===== src/rtl/mc_ctrl.sv =====
// Multi-cycle MIPS-subset control unit: five-state FSM with combinational strobes and selects.
// Define MC_CTRL_RETIRE_CNT_EN to add the 32-bit retired-instruction counter output retire_cnt.
module mc_ctrl (
  input  logic        clk,
  input  logic        rst_n,
  input  logic [5:0]  opcode,
  input  logic [5:0]  funct,
  input  logic        zero,
  input  logic        mem_ready,
  output logic        mem_rd,
  output logic        dm_we,
  output logic        ir_we,
  output logic        pc_we,
  output logic        rf_we,
  output logic [1:0]  pc_sel,
  output logic [1:0]  rf_wa_sel,
  output logic [1:0]  rf_wd_sel,
  output logic        alu_b_sel,
  output logic [2:0]  alu_op,
  output logic        illegal,
  output logic        instr_done,
`ifdef MC_CTRL_RETIRE_CNT_EN
  output logic [31:0] retire_cnt,
`endif
  output logic [2:0]  state
);

  typedef enum logic [2:0] {
    S_FETCH  = 3'd0,
    S_DECODE = 3'd1,
    S_EXEC   = 3'd2,
    S_MEM    = 3'd3,
    S_WB     = 3'd4
  } state_t;

  localparam logic [5:0] OP_RTYPE = 6'h00;
  localparam logic [5:0] OP_J     = 6'h02;
  localparam logic [5:0] OP_JAL   = 6'h03;
  localparam logic [5:0] OP_BEQ   = 6'h04;
  localparam logic [5:0] OP_ORI   = 6'h0D;
  localparam logic [5:0] OP_LUI   = 6'h0F;
  localparam logic [5:0] OP_LW    = 6'h23;
  localparam logic [5:0] OP_SW    = 6'h2B;
  localparam logic [5:0] FN_JR    = 6'h08;
  localparam logic [5:0] FN_ADDU  = 6'h21;
  localparam logic [5:0] FN_SUBU  = 6'h23;

  localparam logic [2:0] ALU_ADD = 3'b000;
  localparam logic [2:0] ALU_SUB = 3'b001;
  localparam logic [2:0] ALU_OR  = 3'b010;

  state_t r_state;

  // Instruction decode; opcode/funct are held stable by the datapath from DECODE onward.
  logic w_rtype, w_addu, w_subu, w_jr, w_j, w_jal, w_beq, w_ori, w_lui, w_lw, w_sw;
  logic w_legal, w_ends_in_decode, w_has_wb;

  assign w_rtype = (opcode == OP_RTYPE);
  assign w_addu  = w_rtype && (funct == FN_ADDU);
  assign w_subu  = w_rtype && (funct == FN_SUBU);
  assign w_jr    = w_rtype && (funct == FN_JR);
  assign w_j     = (opcode == OP_J);
  assign w_jal   = (opcode == OP_JAL);
  assign w_beq   = (opcode == OP_BEQ);
  assign w_ori   = (opcode == OP_ORI);
  assign w_lui   = (opcode == OP_LUI);
  assign w_lw    = (opcode == OP_LW);
  assign w_sw    = (opcode == OP_SW);

  assign w_legal = w_addu | w_subu | w_jr | w_j | w_jal | w_beq |
                   w_ori | w_lui | w_lw | w_sw;
  assign w_ends_in_decode = w_j | w_jal | w_jr | ~w_legal;
  assign w_has_wb = w_addu | w_subu | w_ori | w_lui;

  always_ff @(posedge clk or negedge rst_n) begin
    if (!rst_n) begin
      r_state <= S_FETCH;
    end else begin
      case (r_state)
        S_FETCH:  if (mem_ready) r_state <= S_DECODE;
        S_DECODE: r_state <= w_ends_in_decode ? S_FETCH : S_EXEC;
        S_EXEC: begin
          if (w_lw || w_sw)  r_state <= S_MEM;
          else if (w_has_wb) r_state <= S_WB;
          else               r_state <= S_FETCH;
        end
        S_MEM:    if (mem_ready) r_state <= w_lw ? S_WB : S_FETCH;
        S_WB:     r_state <= S_FETCH;
        default:  r_state <= S_FETCH;
      endcase
    end
  end

  logic       w_mem_rd, w_dm_we, w_ir_we, w_pc_we, w_rf_we;
  logic [1:0] w_pc_sel, w_rf_wa_sel, w_rf_wd_sel;
  logic       w_alu_b_sel, w_illegal, w_instr_done;
  logic [2:0] w_alu_op;

  always_comb begin
    w_mem_rd     = 1'b0;
    w_dm_we      = 1'b0;
    w_ir_we      = 1'b0;
    w_pc_we      = 1'b0;
    w_rf_we      = 1'b0;
    w_pc_sel     = 2'b00;
    w_rf_wa_sel  = 2'b00;
    w_rf_wd_sel  = 2'b00;
    w_alu_b_sel  = 1'b0;
    w_alu_op     = ALU_ADD;
    w_illegal    = 1'b0;
    w_instr_done = 1'b0;
    case (r_state)
      S_FETCH: begin
        w_mem_rd = 1'b1;
        if (mem_ready) begin
          w_ir_we = 1'b1;
          w_pc_we = 1'b1;
        end
      end
      S_DECODE: begin
        if (!w_legal) begin
          w_illegal = 1'b1;
        end else if (w_j || w_jal) begin
          w_pc_we      = 1'b1;
          w_pc_sel     = 2'b10;
          w_instr_done = 1'b1;
          if (w_jal) begin
            w_rf_we     = 1'b1;
            w_rf_wa_sel = 2'b10;
            w_rf_wd_sel = 2'b10;
          end
        end else if (w_jr) begin
          w_pc_we      = 1'b1;
          w_pc_sel     = 2'b11;
          w_instr_done = 1'b1;
        end
      end
      S_EXEC: begin
        if (w_beq) begin
          w_alu_op     = ALU_SUB;
          w_pc_sel     = 2'b01;
          w_pc_we      = zero;
          w_instr_done = 1'b1;
        end else if (w_lw || w_sw) begin
          w_alu_b_sel = 1'b1;
        end else if (w_subu) begin
          w_alu_op = ALU_SUB;
        end else if (w_ori) begin
          w_alu_op    = ALU_OR;
          w_alu_b_sel = 1'b1;
        end
      end
      S_MEM: begin
        w_mem_rd     = w_lw;
        w_dm_we      = w_sw;
        w_instr_done = w_sw && mem_ready;
      end
      S_WB: begin
        w_rf_we      = 1'b1;
        w_instr_done = 1'b1;
        if (w_addu || w_subu) w_rf_wa_sel = 2'b01;
        if (w_lui)            w_rf_wd_sel = 2'b11;
        else if (w_lw)        w_rf_wd_sel = 2'b01;
      end
      default: ;
    endcase
  end

  // The FETCH-state strobes would otherwise follow mem_ready while reset is held.
  assign mem_rd     = w_mem_rd;
  assign dm_we      = w_dm_we & rst_n;
  assign ir_we      = w_ir_we & rst_n;
  assign pc_we      = w_pc_we & rst_n;
  assign rf_we      = w_rf_we & rst_n;
  assign illegal    = w_illegal & rst_n;
  assign instr_done = w_instr_done & rst_n;
  assign pc_sel     = w_pc_sel;
  assign rf_wa_sel  = w_rf_wa_sel;
  assign rf_wd_sel  = w_rf_wd_sel;
  assign alu_b_sel  = w_alu_b_sel;
  assign alu_op     = w_alu_op;
  assign state      = r_state;

`ifdef MC_CTRL_RETIRE_CNT_EN
  logic [31:0] r_retire_cnt;

  always_ff @(posedge clk or negedge rst_n) begin
    if (!rst_n)            r_retire_cnt <= '0;
    else if (w_instr_done) r_retire_cnt <= r_retire_cnt + 32'd1;
  end

  assign retire_cnt = r_retire_cnt;
`endif

endmodule


===== config.mk =====
export PLATFORM = asap7
export DESIGN_NAME = mc_ctrl
export DESIGN_NICKNAME = d
export VERILOG_FILES = /design/src/rtl/mc_ctrl.sv
export SDC_FILE = /design/constraint.sdc
export NUM_CORES = 1
export LEC_CHECK = 0
export BUFFER_PORTS_ARGS = -buffer_cell BUFx2_ASAP7_75t_R
export CORE_UTILIZATION = 48
export CORNER = WC
export DETAILED_ROUTE_END_ITERATION = 6
export HOLD_SLACK_MARGIN = 15.0
export PLACE_DENSITY = 0.85
export SKIP_CTS_REPAIR_TIMING = 1
export SYNTH_ARGS = -nofsm -noshare
export SYNTH_HDL_FRONTEND = slang
export SYNTH_SLANG_ARGS = --single-unit

===== constraint.sdc =====
# times in ps, capacitances in fF
create_clock -name clk -period 730 [get_ports clk]
set_input_delay 109.5 -clock clk [delete_from_list [all_inputs] [get_ports clk]]
set_output_delay 109.5 -clock clk [all_outputs]
set_load 0.5 [all_outputs]

======== Yosys cells after proc, flatten, opt, wreduce, memory -nomap -nowiden ========
Cells that the tools add are included.
storage, ports and cells
  bits in registers ....................... 3
  output and inout port bits .............. 20
cells by class
  equal/unequal tests ..................... 16
  multiplexer cells ....................... 47
  bitwise logic cells ..................... 21
  reductions and logical operators ........ 10
operator list
  operator            number
  $mux 2              13
  $eq 6x6->1 const B  4
  $mux 1              21
  $eq 6x4->1 const B  3
  $mux 3              5
  $or 1x1->1          14
  $eq 6x2->1 const B  2
  $pmux 2 s2          3
  $pmux 3 s4          1
  $and 1x1->1         6
  $eq 3x2->1 const B  2
  $eq 6x3->1 const B  1
  $logic_not 6->1     1
  $logic_and 1x1->1   4
  $ne 2x2->1 const B  2
  $pmux 1 s2          2
  $pmux 1 s4          1
  $eq 3x1->1 const B  1
  $eq 3x3->1 const B  1
  $logic_not 3->1     1
  $logic_or 1x1->1    3
  $pmux 1 s3          1
  $reduce_and 2->1    1
  $not 1->1           1

======== Depth between registers and ports, before layout ========
Gate-level depths: netlist of run 1.
  word-level depth ........................ 15
  mapped depth ............................ 5
  mapped depth without buffers ............ 4

======== Worst setup path before layout of run 1 ========
Ideal clock, no wire load.
  kind .................................... in2out
  start point ............................. input port opcode[3]
  end point ............................... output port alu_op[0]
  arrival time ............................ 313.2 ps
  data required time ...................... 620.5 ps
  path slack .............................. 307.3 ps
  cell stages on the path ................. 4
  path buffers ............................ 0
  path through ............................ OR4x2 -> NOR2x1 -> AND5x1 -> OR2x2
between the ends
  cells in the longest elaborated chain, start to end .. 6
RTL lines
  what               line  source
  start, declared    6     input logic [5:0] opcode,
  $logic_not 6->1    58    assign w_rtype = (opcode == OP_RTYPE);
  $logic_and 1x1->1  60    assign w_subu = w_rtype && (funct == FN_SUBU);
  $mux 2             146   end else if (w_subu) begin
  $mux 2             144   end else if (w_lw || w_sw) begin
  $mux 2 (*)         139   if (w_beq) begin
  $mux 2 (*)         112   case (r_state)
  end, declared      19    output logic [2:0] alu_op,
Mark *: on every way between the ends. The rest lies on a longest branch, timed or not.

======== Final worst setup path of run 1 ========
  start point ............................. register r_state[0], in the netlist state[0]
  end point ............................... output port instr_done
between the ends
  cells in the longest elaborated chain, start to end .. 3
RTL lines
  what                                      line  source
  start, declared                           52    state_t r_state;
  start signal, assigned                    81    S_DECODE: r_state <= w_ends_in_decode ? S_FETCH : S_EXEC;
  start signal, assigned                    87    S_MEM: if (mem_ready) r_state <= w_lw ? S_WB : S_FETCH;
  $eq 3x3->1, or another cell as far along  112
  $pmux 1 s4 (*)                            112
  $and 1x1->1 (*)                           176   assign instr_done = w_instr_done & rst_n;
  end, declared                             21    output logic instr_done,
Marks and branches as above.

==> impl_metrics.py, run 1 <==
metrics = {
    "logic_synthesis": {
        "ys_ff_latch": 3,
        "seq_area_frac_synth_pct": 13.9,
        "yosys.area.top_type_share_pct": 13.9,
        "synthCells": 79,
        "synth_area_um2": 8.21,
        "synth-main-ff-cell": "DFFASRHQNx1",
        "synthMostInstantiatedCell": "AND3x1",
        "syn_avg_cell_area_um2": 0.104,
        "ys_top_cells_by_area": "DFFASRHQNx1 (14%), AND3x1 (12%), AND2x2 (6.4%)",
        "yosys.area.top_type": "DFFASRHQNx1",
        "yosysWarnings": 1,
        "async_reset_ff_share_pct": 100,
        "synth_common_cells": "AND3x1 (11), INVx1 (8), AND2x2 (6), NAND2x1 (6), AO21x1 (5)",
        "ys_types": 30,
    },
    "routing": {
        "routed_wl_um": 218,
        "vias": 934,
        "drc": 0,
        "drt-wirelength-per-cell_um": 1.49,
        "drt-initial-drc-count": 7,
        "drtAntennaViolNets": 0,
        "dr.pass1.iters": 2,
        "vias_per_cell": 6.40,
    },
    "place": {
        "numPlacedInstances": 142,
        "place_hpwl_um": 184,
        "place_congestion": 0.512,
        "io_buffers": 34,
    },
    "floorplan": {
        "initial_core_util_pct": 49.4,
        "core_area_um2": 16.6,
        "io-pin-count": 36,
        "rows": 15,
        "die-area_um2": 37.6,
        "chipWidth_um": 6.14,
        "die_y_um": 6.14,
    },
    "worst_setup_path": {
        "criticalPathCategory": "reg2out",
        "worst_setup_path_start_kind": "flip-flop",
        "worstPathRequired_ps": 621,
        "endpoint_kind": "output pin",
        "crit_arrival_ps": 412,
        "crit_fanout": 7,
    },
    "global_routing": {
        "grt_overflow": 0,
        "first_global_vias": 900,
        "grt_use_total_pct": 7.63,
        "grt_max_degree": 12,
        "grt_pass1_wl_um": 357,
    },
    "job": {
        "drv_cap": 0,
    },
    "outcome": {
        "outcome": "finished clean",
    },
    "sta": {
        "max_slew.worst_pin.slew_ps": 102,
        "final.min_clock_period_ps": 522,
        "setup_viol": 0,
        "fin_crit_sh_pct": 71.4,
        "rsz0062_at_grt": "false",
        "fmax_mhz": 1920,
        "relSlewSlack_pct": 68.2,
        "report.final.slew_viol_count": 0,
        "final_hold_viol_count": 0,
        "setup_tns_ps": 0,
        "skew_ps": 1.85,
    },
    "final_layout": {
        "fin_cells": 146,
        "largest_reg_flops": 3,
        "drive_gt1_share_pct": 50.0,
        "area_growth_pct": 42.4,
        "diodes": 0,
        "nets": 133,
    },
    "cts": {
        "cts_made_buffers": 3,
        "cts_tree": "built",
        "cts_sinks": 3,
        "insertion_delay_ps": 50,
        "clock_path_buffers": 2,
        "ctsHtreeMaxLevel": 1,
        "clkSlewWorstSetupHoldPaths_ps": 14,
        "cts-root-buf": "BUFx2",
    },
    "power": {
        "ir_worst_vdd_mv": 0.365,
        "p_per_area_nw_per_um2": 1300,
        "p_leak_uw": 0.153,
    },
    "hold_path": {
        "hp-class": "in2async",
    },
}
final cells by class:
cell class | instances | area, um2
well taps | 30 | 0.875
clock buffers | 4 | 0.292
tie cells | 4 | 0.175
inverters | 9 | 0.408
multi-input cells | 62 | 6.33
repair buffers | 34 | 2.48
flip-flops and latches | 3 | 1.14
fillers | 101 | 4.93
metrics by stage:
step	setup WS (ps)	utilization, %	cell area, um2	hold slack [ps]	power [uW]
floorplan	307	-	8.30	81.3	6.30
global placement	233	68.6	11.4	113	8.85
detailed placement	232	68.6	11.4	113	8.92
CTS	212	70.4	11.7	60.6	15.0
global route	198	70.4	11.7	59.3	15.8
finish	208	70.4	11.7	60.0	15.2
cells in the final DEF, fill, tap and decap left out, types with 2 or more instances in the layout:
cell type,n
NOR2x1,4
AO21x1,5
OR4x1,3
AND5x1,2
NOR3x1,2
NAND2x1,6
TIEHIx1,3
AO32x1,2
BUFx2,38
DFFASRHQNx1,3
OA21x2,4
INVx1,8
AND3x1,11
AND2x2,6
OR3x1,2
OA211x2,2
OR2x2,2
AND4x1,2
worst paths after layout:
kind	from	slack, ps	depth (start not counted)	to
min	rst_n	60	1	state[2]$_DFFE_PN0P_
max	state[0]$_DFFE_PN0P_	208	5	instr_done
max reg2reg	state[1]$_DFFE_PN0P_	378	4	state[2]$_DFFE_PN0P_
max in group asynchronous	rst_n	652	1	state[1]$_DFFE_PN0P_
min reg2reg	state[2]$_DFFE_PN0P_	173	3	state[0]$_DFFE_PN0P_
min in group clk	mem_ready	110	3	state[0]$_DFFE_PN0P_
metal layers:
| metal | up-vias | track usage (%) | routed length [um] | share of wire (%) |
|---|---|---|---|---|
| M7 | - | 0 | 0 | 0 |
| M6 | 0 | 0 | 0 | 0 |
| M5 | 2 | 3.16 | 18 | 8.3 |
| M4 | 23 | 3.07 | 31 | 14 |
| M3 | 86 | 16.3 | 102 | 47 |
| M2 | 465 | 14.7 | 66 | 30 |
| M1 | 358 | - | - | - |
power by group:
group	switching (uW)	internal [uW]
clock	1.97	4.25
sequential	0.319	2.56
combinational	3.05	2.88
critical path, cell delays in order (launching register included):
cell and delay (ps):
DFFASRHQNx1 125, INVx1 41, AND3x1 67, AND5x1 68, AO221x2 33, BUFx2 26
logic make-up after synthesis:
kind of cell / Yosys count / synth area share [%]
AND/OR/NAND/NOR: 43 / 50.4
buffers and inverters: 12 / 7.99
AO/OA/AOI/OAI: 18 / 24.7
XOR/XNOR: 1 / 1.95
flip-flops: 3 / 13.9
other: 2 / 1.07
(Power assumes the default switching activity.)
==> run 2, diff against run 1 <==
--- a/config.mk
+++ b/config.mk
@@ -6,11 +6,11 @@
 export NUM_CORES = 1
 export LEC_CHECK = 0
 export BUFFER_PORTS_ARGS = -buffer_cell BUFx2_ASAP7_75t_R
-export CORE_UTILIZATION = 48
+export CORE_UTILIZATION = 45
 export CORNER = WC
 export DETAILED_ROUTE_END_ITERATION = 6
 export HOLD_SLACK_MARGIN = 15.0
-export PLACE_DENSITY = 0.85
+export PLACE_DENSITY = 0.8
 export SKIP_CTS_REPAIR_TIMING = 1
 export SYNTH_ARGS = -nofsm -noshare
 export SYNTH_HDL_FRONTEND = slang
==> constraint.sdc (replaced) <==
# times in ps, capacitances in fF
create_clock -name clk -period 550 [get_ports clk]
set_input_delay 82.5 -clock clk [delete_from_list [all_inputs] [get_ports clk]]
set_output_delay 82.5 -clock clk [all_outputs]
set_load 0.5 [all_outputs]
==> run 2 against run 1 <==
Against the previous run: first-iteration DRC count increased to 4.4 times the previous value; sequential cell count stayed put; clock skew grew 0.084 ps; power is 32% higher; global-route usage is 0.76 points lower; hold slack worse by 26 ps; combinational power grew 32%; wire length rose by 0.92%; critical endpoint unchanged; critical path depth is the same; sequential power grew 33%; critical path type unchanged.
==> impl_metrics.py, run 2 (same netlist as run 1, synthesis figures left out) <==
metrics = {
    "cts": {
        "clkSlewWorstSetupHoldPaths_ps": 14,
        "clock_path_buffers": 2,
        "cts_tree": "built",
        "insertion_delay_ps": 50,
        "ctsHtreeMaxLevel": 1,
        "cts_sinks": 3,
        "cts_made_buffers": 3,
        "cts-root-buf": "BUFx2",
    },
    "worst_setup_path": {
        "worst_setup_path_start_kind": "flip-flop",
        "crit_slowest_cell": "DFFASRHQNx1",
        "reg2reg_to": "state[2]$_DFFE_PN0P_",
        "criticalPathCategory": "reg2out",
        "worstPathRequired_ps": 468,
        "crit_fanout": 7,
        "critPathBufInv": 2,
        "r2r_start": "state[1]$_DFFE_PN0P_",
        "path_cells": "INVx1 -> AND3x1 -> AND5x1 -> AO221x2 -> BUFx2",
        "slowest_delay_ps": 126,
        "reg2reg_depth": 4,
        "r2r_setup_slack_ps": 195,
        "crit_family": "simple AND/OR/NAND/NOR gates",
        "crit_arrival_ps": 411,
        "endpoint_kind": "output pin",
    },
    "routing": {
        "routed-wl-m4_um": 20,
        "routedLengthm2_um": 87,
        "dr.pass1.iters": 2,
        "vias": 909,
        "wl_m3_um": 102,
        "vias_per_cell": 6.23,
        "routed_wl_um": 220,
        "drc": 0,
        "drt-initial-drc-count": 31,
        "drtAntennaViolNets": 0,
        "drt-wirelength-per-cell_um": 1.51,
    },
    "floorplan": {
        "die-area_um2": 39.3,
        "core_area_um2": 17.1,
        "io-pin-count": 36,
        "initial_core_util_pct": 48.1,
        "chipWidth_um": 6.27,
        "die_y_um": 6.27,
        "rows": 15,
    },
    "hold_path": {
        "hp-class": "in2async",
    },
    "sta": {
        "rsz0062_at_grt": "false",
        "final_hold_viol_count": 0,
        "skew_ps": 1.94,
        "max_slew.worst_pin.slew_ps": 102,
        "final.min_clock_period_ps": 493,
        "fmax_mhz": 2030,
        "setup_viol": 0,
        "setup_tns_ps": 0,
        "report.final.slew_viol_count": 0,
        "fin_ws_ps": 56.9,
        "relSlewSlack_pct": 68.0,
        "fin_crit_sh_pct": 89.7,
    },
    "final_layout": {
        "n_fill_cell": 105,
        "largest_reg_flops": 3,
        "final_common_cell": "BUFx2",
        "area_growth_pct": 42.4,
        "diodes": 0,
        "seqCellArea_um2": 1.14,
        "layout_common_cells": "BUFx2 (38), AND3x1 (11), INVx1 (8), AND2x2 (6), NAND2x1 (6)",
        "multi_input_area_um2": 6.33,
        "drive_gt1_share_pct": 50.0,
        "nets": 133,
    },
    "global_routing": {
        "grt_max_degree": 12,
        "grt_pass1_wl_um": 360,
        "grt_use_total_pct": 6.87,
        "grt_overflow": 0,
        "first_global_vias": 860,
    },
    "outcome": {
        "outcome": "finished clean",
    },
    "place": {
        "io_buffers": 34,
        "dp_slack_ps": 106,
        "place_congestion": 0.497,
        "place_hpwl_um": 186,
    },
    "power": {
        "ir_worst_vdd_mv": 0.426,
        "p_leak_uw": 0.153,
        "p_per_area_nw_per_um2": 1710,
    },
    "job": {
        "drv_cap": 0,
    },
}
## run 2: cell counts in the layout (fill, tap and decap cells not counted)
No cell type changed its count.
## run 2: cell type report
class	instances	share of cell area, %
timing repair buffer	34	21.2
sequential	3	9.73
tie	4	1.50
inverter	9	3.49
tap	30	7.48
clock buffer	4	2.49
multi-input combinational	62	54.1
## run 2: worst register-to-register path: stages (launching register included)
cell and delay [ps]:
DFFASRHQNx1 123, INVx2 28, AND3x1 80, AO32x1 60, OA21x2 33
## run 2: where the power goes
group / switching, uW / leakage, uW / internal (uW)
combinational: 4.02 / 0.144 / 3.82
sequential: 0.438 / 0.00589 / 3.40
clock: 2.57 / 0.00377 / 5.63
total: 7.03 / 0.153 / 12.9
## run 2: routing by layer
layer,track usage [%],share of wire (%),vias to the layer above
M4,3.09,9.1,17
M6,0,0,0
M1,-,-,358
M7,0,0,-
M2,15.1,40,467
M5,2.32,4.1,0
M3,13.1,46,67
## run 2: per-stage QoR
stage	hold WS (ps)	cell area (um2)	total power, uW	utilization (%)	std cells
floorplan	54.3	8.30	8.33	-	81
global placement	85.9	11.4	11.7	66.8	142
detailed placement	86.3	11.4	11.8	66.8	142
CTS	33.0	11.7	20.0	68.5	146
global route	31.8	11.7	21.0	68.5	146
finish	33.9	11.7	20.0	68.5	146
## run 2: how the worst max path moves through the flow
stage	cells after the start	end	startpoint
2_1_floorplan	5	alu_op[0]	state[1]$_DFFE_PN0P_
3_3_place_gp	6	alu_op[0]	opcode[3]
3_5_place_dp	6	alu_op[0]	opcode[3]
4_1_cts	5	instr_done	state[0]$_DFFE_PN0P_
5_1_grt	5	instr_done	state[0]$_DFFE_PN0P_
6_report	5	instr_done	state[0]$_DFFE_PN0P_
==> run 3, diff against run 2 <==
==> config.mk (replaced) <==
export PLATFORM = asap7
export DESIGN_NAME = mc_ctrl
export DESIGN_NICKNAME = d
export VERILOG_FILES = /design/src/rtl/mc_ctrl.sv
export SDC_FILE = /design/constraint.sdc
export NUM_CORES = 1
export LEC_CHECK = 0
export CORE_AREA = 1 1 5.1 5.3
export CORNER = WC
export DETAILED_ROUTE_END_ITERATION = 6
export DIE_AREA = 0 0 6.1 6.3
export DONT_BUFFER_PORTS = 1
export HOLD_SLACK_MARGIN = 15.0
export PLACE_DENSITY = 0.68
export SKIP_CTS_REPAIR_TIMING = 1
export SYNTH_ARGS = -nofsm -noshare
export SYNTH_HDL_FRONTEND = slang
export SYNTH_SLANG_ARGS = --single-unit
==> run 3 against run 2 <==
Against the previous run: clock power is 0.6% lower; sequential power hardly changed; critical path type unchanged; sequential share of layout area is 2.5 points higher; utilization is 12 points lower; design area is 21% lower; register-to-register slack better by 6 ps; setup slack better by 31 ps; hold slack worse by 9.9 ps; largest power group unchanged; non-clock buffer count is 33 lower; clock skew is 0.20 ps higher; critical path depth is 1 lower.
==> impl_metrics.py, run 3 (same netlist as run 1, synthesis figures left out) <==
metrics = {
    "final_layout": {
        "diodes": 0,
        "layout_common_cells": "AND3x1 (11), INVx1 (8), AND2x2 (6), NAND2x1 (6)",
        "largest_reg_flops": 3,
        "area_growth_pct": 13.1,
        "nets": 100,
        "final_common_cell": "AND3x1",
        "fin_cells": 113,
        "drive_gt1_share_pct": 30.1,
    },
    "cts": {
        "cts_sinks": 3,
        "clkSlewWorstSetupHoldPaths_ps": 15,
        "cts_tree": "built",
        "ctsHtreeMaxLevel": 1,
        "cts_made_buffers": 3,
        "insertion_delay_ps": 49,
        "clock_path_buffers": 2,
        "cts-root-buf": "BUFx2",
    },
    "sta": {
        "final.min_clock_period_ps": 463,
        "report.final.slew_viol_count": 0,
        "max_slew.worst_pin.slew_ps": 97.6,
        "fmax_mhz": 2160,
        "fin_crit_sh_pct": 84.1,
        "rsz0062_at_grt": "false",
        "setup_viol": 0,
        "skew_ps": 2.14,
        "setup_tns_ps": 0,
        "relSlewSlack_pct": 69.5,
        "final_hold_viol_count": 0,
    },
    "power": {
        "p_per_area_nw_per_um2": 1800,
        "clkPwrFrac_pct": 48.9,
        "p_switching_uw": 5.28,
        "ir_worst_vdd_mv": 0.592,
        "internal_power_uw": 11.3,
        "power_frac_comb_pct": 28.2,
        "sw_frac_of_total_pct": 31.7,
        "p_leak_uw": 0.102,
        "p_seq_share_pct": 22.9,
        "total_power_uw": 16.7,
    },
    "worst_setup_path": {
        "criticalPathCategory": "reg2out",
        "crit_slowest_cell": "DFFASRHQNx1",
        "reg2reg_depth": 4,
        "crit_family": "simple AND/OR/NAND/NOR gates",
        "worstPathRequired_ps": 468,
        "cp-startpoint": "state[0]$_DFFE_PN0P_",
        "path_cells": "INVx1 -> AND3x1 -> AND5x1 -> AO221x2",
        "slowest_delay_ps": 125,
        "worst_setup_path_start_kind": "flip-flop",
        "reg2reg_to": "state[2]$_DFFE_PN0P_",
        "crit_fanout": 7,
        "critPathBufInv": 1,
        "r2r_start": "state[1]$_DFFE_PN0P_",
        "endpoint_kind": "output pin",
        "r2r_setup_slack_ps": 202,
        "crit_arrival_ps": 380,
    },
    "global_routing": {
        "grt_use_m2_pct": 11.8,
        "first_global_vias": 701,
        "m3_usage_pct": 11.9,
        "grt_use_m4_pct": 4.36,
        "grt_pass1_wl_um": 301,
        "grt_max_degree": 12,
        "grt_overflow": 0,
        "grt_use_total_pct": 6.22,
        "top_usage_layer": "M3",
    },
    "routing": {
        "dr.pass1.iters": 4,
        "vias": 759,
        "drtAntennaViolNets": 0,
        "drt-wirelength-per-cell_um": 1.73,
        "drc": 0,
        "vias_per_cell": 6.72,
        "routed_wl_um": 196,
        "drt-initial-drc-count": 27,
    },
    "floorplan": {
        "core_area_um2": 16.4,
        "io-pin-count": 36,
        "die-area_um2": 38.4,
        "initial_core_util_pct": 50.0,
        "chipWidth_um": 6.10,
        "die_y_um": 6.30,
        "rows": 15,
    },
    "place": {
        "io_buffers": 0,
        "numPlacedInstances": 108,
        "place_congestion": 0.524,
        "place_hpwl_um": 163,
    },
    "job": {
        "drv_cap": 0,
    },
    "hold_path": {
        "hp-class": "in2async",
    },
    "outcome": {
        "outcome": "finished clean",
    },
}
run 3: worst register-to-register path, stage delays in order, from the launching register on:
cell and delay, ps:
DFFASRHQNx1 120, INVx2 29, AND3x1 77, AO32x1 58, OA21x2 33
run 3: final cells by class:
cell class	instances	area (um2)
sequential	3	1.14
tap	30	0.875
tie	4	0.175
inverter	9	0.408
fill	102	7.12
multi-input combinational	62	6.33
timing repair buffer	1	0.0729
clock buffer	4	0.292
run 3: worst max path at each step:
stage                            end  cells after the start
after floorplan            alu_op[0]                      5
after global placement    instr_done                      4
after detailed placement  instr_done                      4
after CTS                 instr_done                      4
after global routing      instr_done                      4
final                     instr_done                      4
run 3: power by group through the flow:
stage	combinational (uW)	sequential (uW)	clock, uW
after floorplan	4.76	3.57	0
after global placement	4.51	3.87	0
after detailed placement	4.53	3.88	0
after CTS	4.55	3.82	8.22
after global routing	4.95	3.85	8.56
final	4.70	3.82	8.16
run 3: routing by layer:
| layer | wire [um] | share of wire (%) | up-vias |
|---|---|---|---|
| M5 | 11 | 5.6 | 0 |
| M6 | 0 | 0 | 0 |
| M1 | - | - | 292 |
| M7 | 0 | 0 | - |
| M4 | 36 | 18 | 16 |
| M3 | 83 | 42 | 68 |
| M2 | 64 | 33 | 383 |
run 3: stage by stage:
stage | setup WS [ps] | instance area [um2] | hold WS [ps] | util, %
global route | 73.2 | 9.29 | 22.5 | 56.6
CTS | 84.9 | 9.21 | 0.0266 | 56.2
detailed placement | 139 | 8.92 | 54.5 | 54.4
floorplan | 166 | 8.30 | 54.3 | -
global placement | 139 | 8.92 | 54.5 | 54.4
finish | 87.5 | 9.29 | 23.9 | 56.6
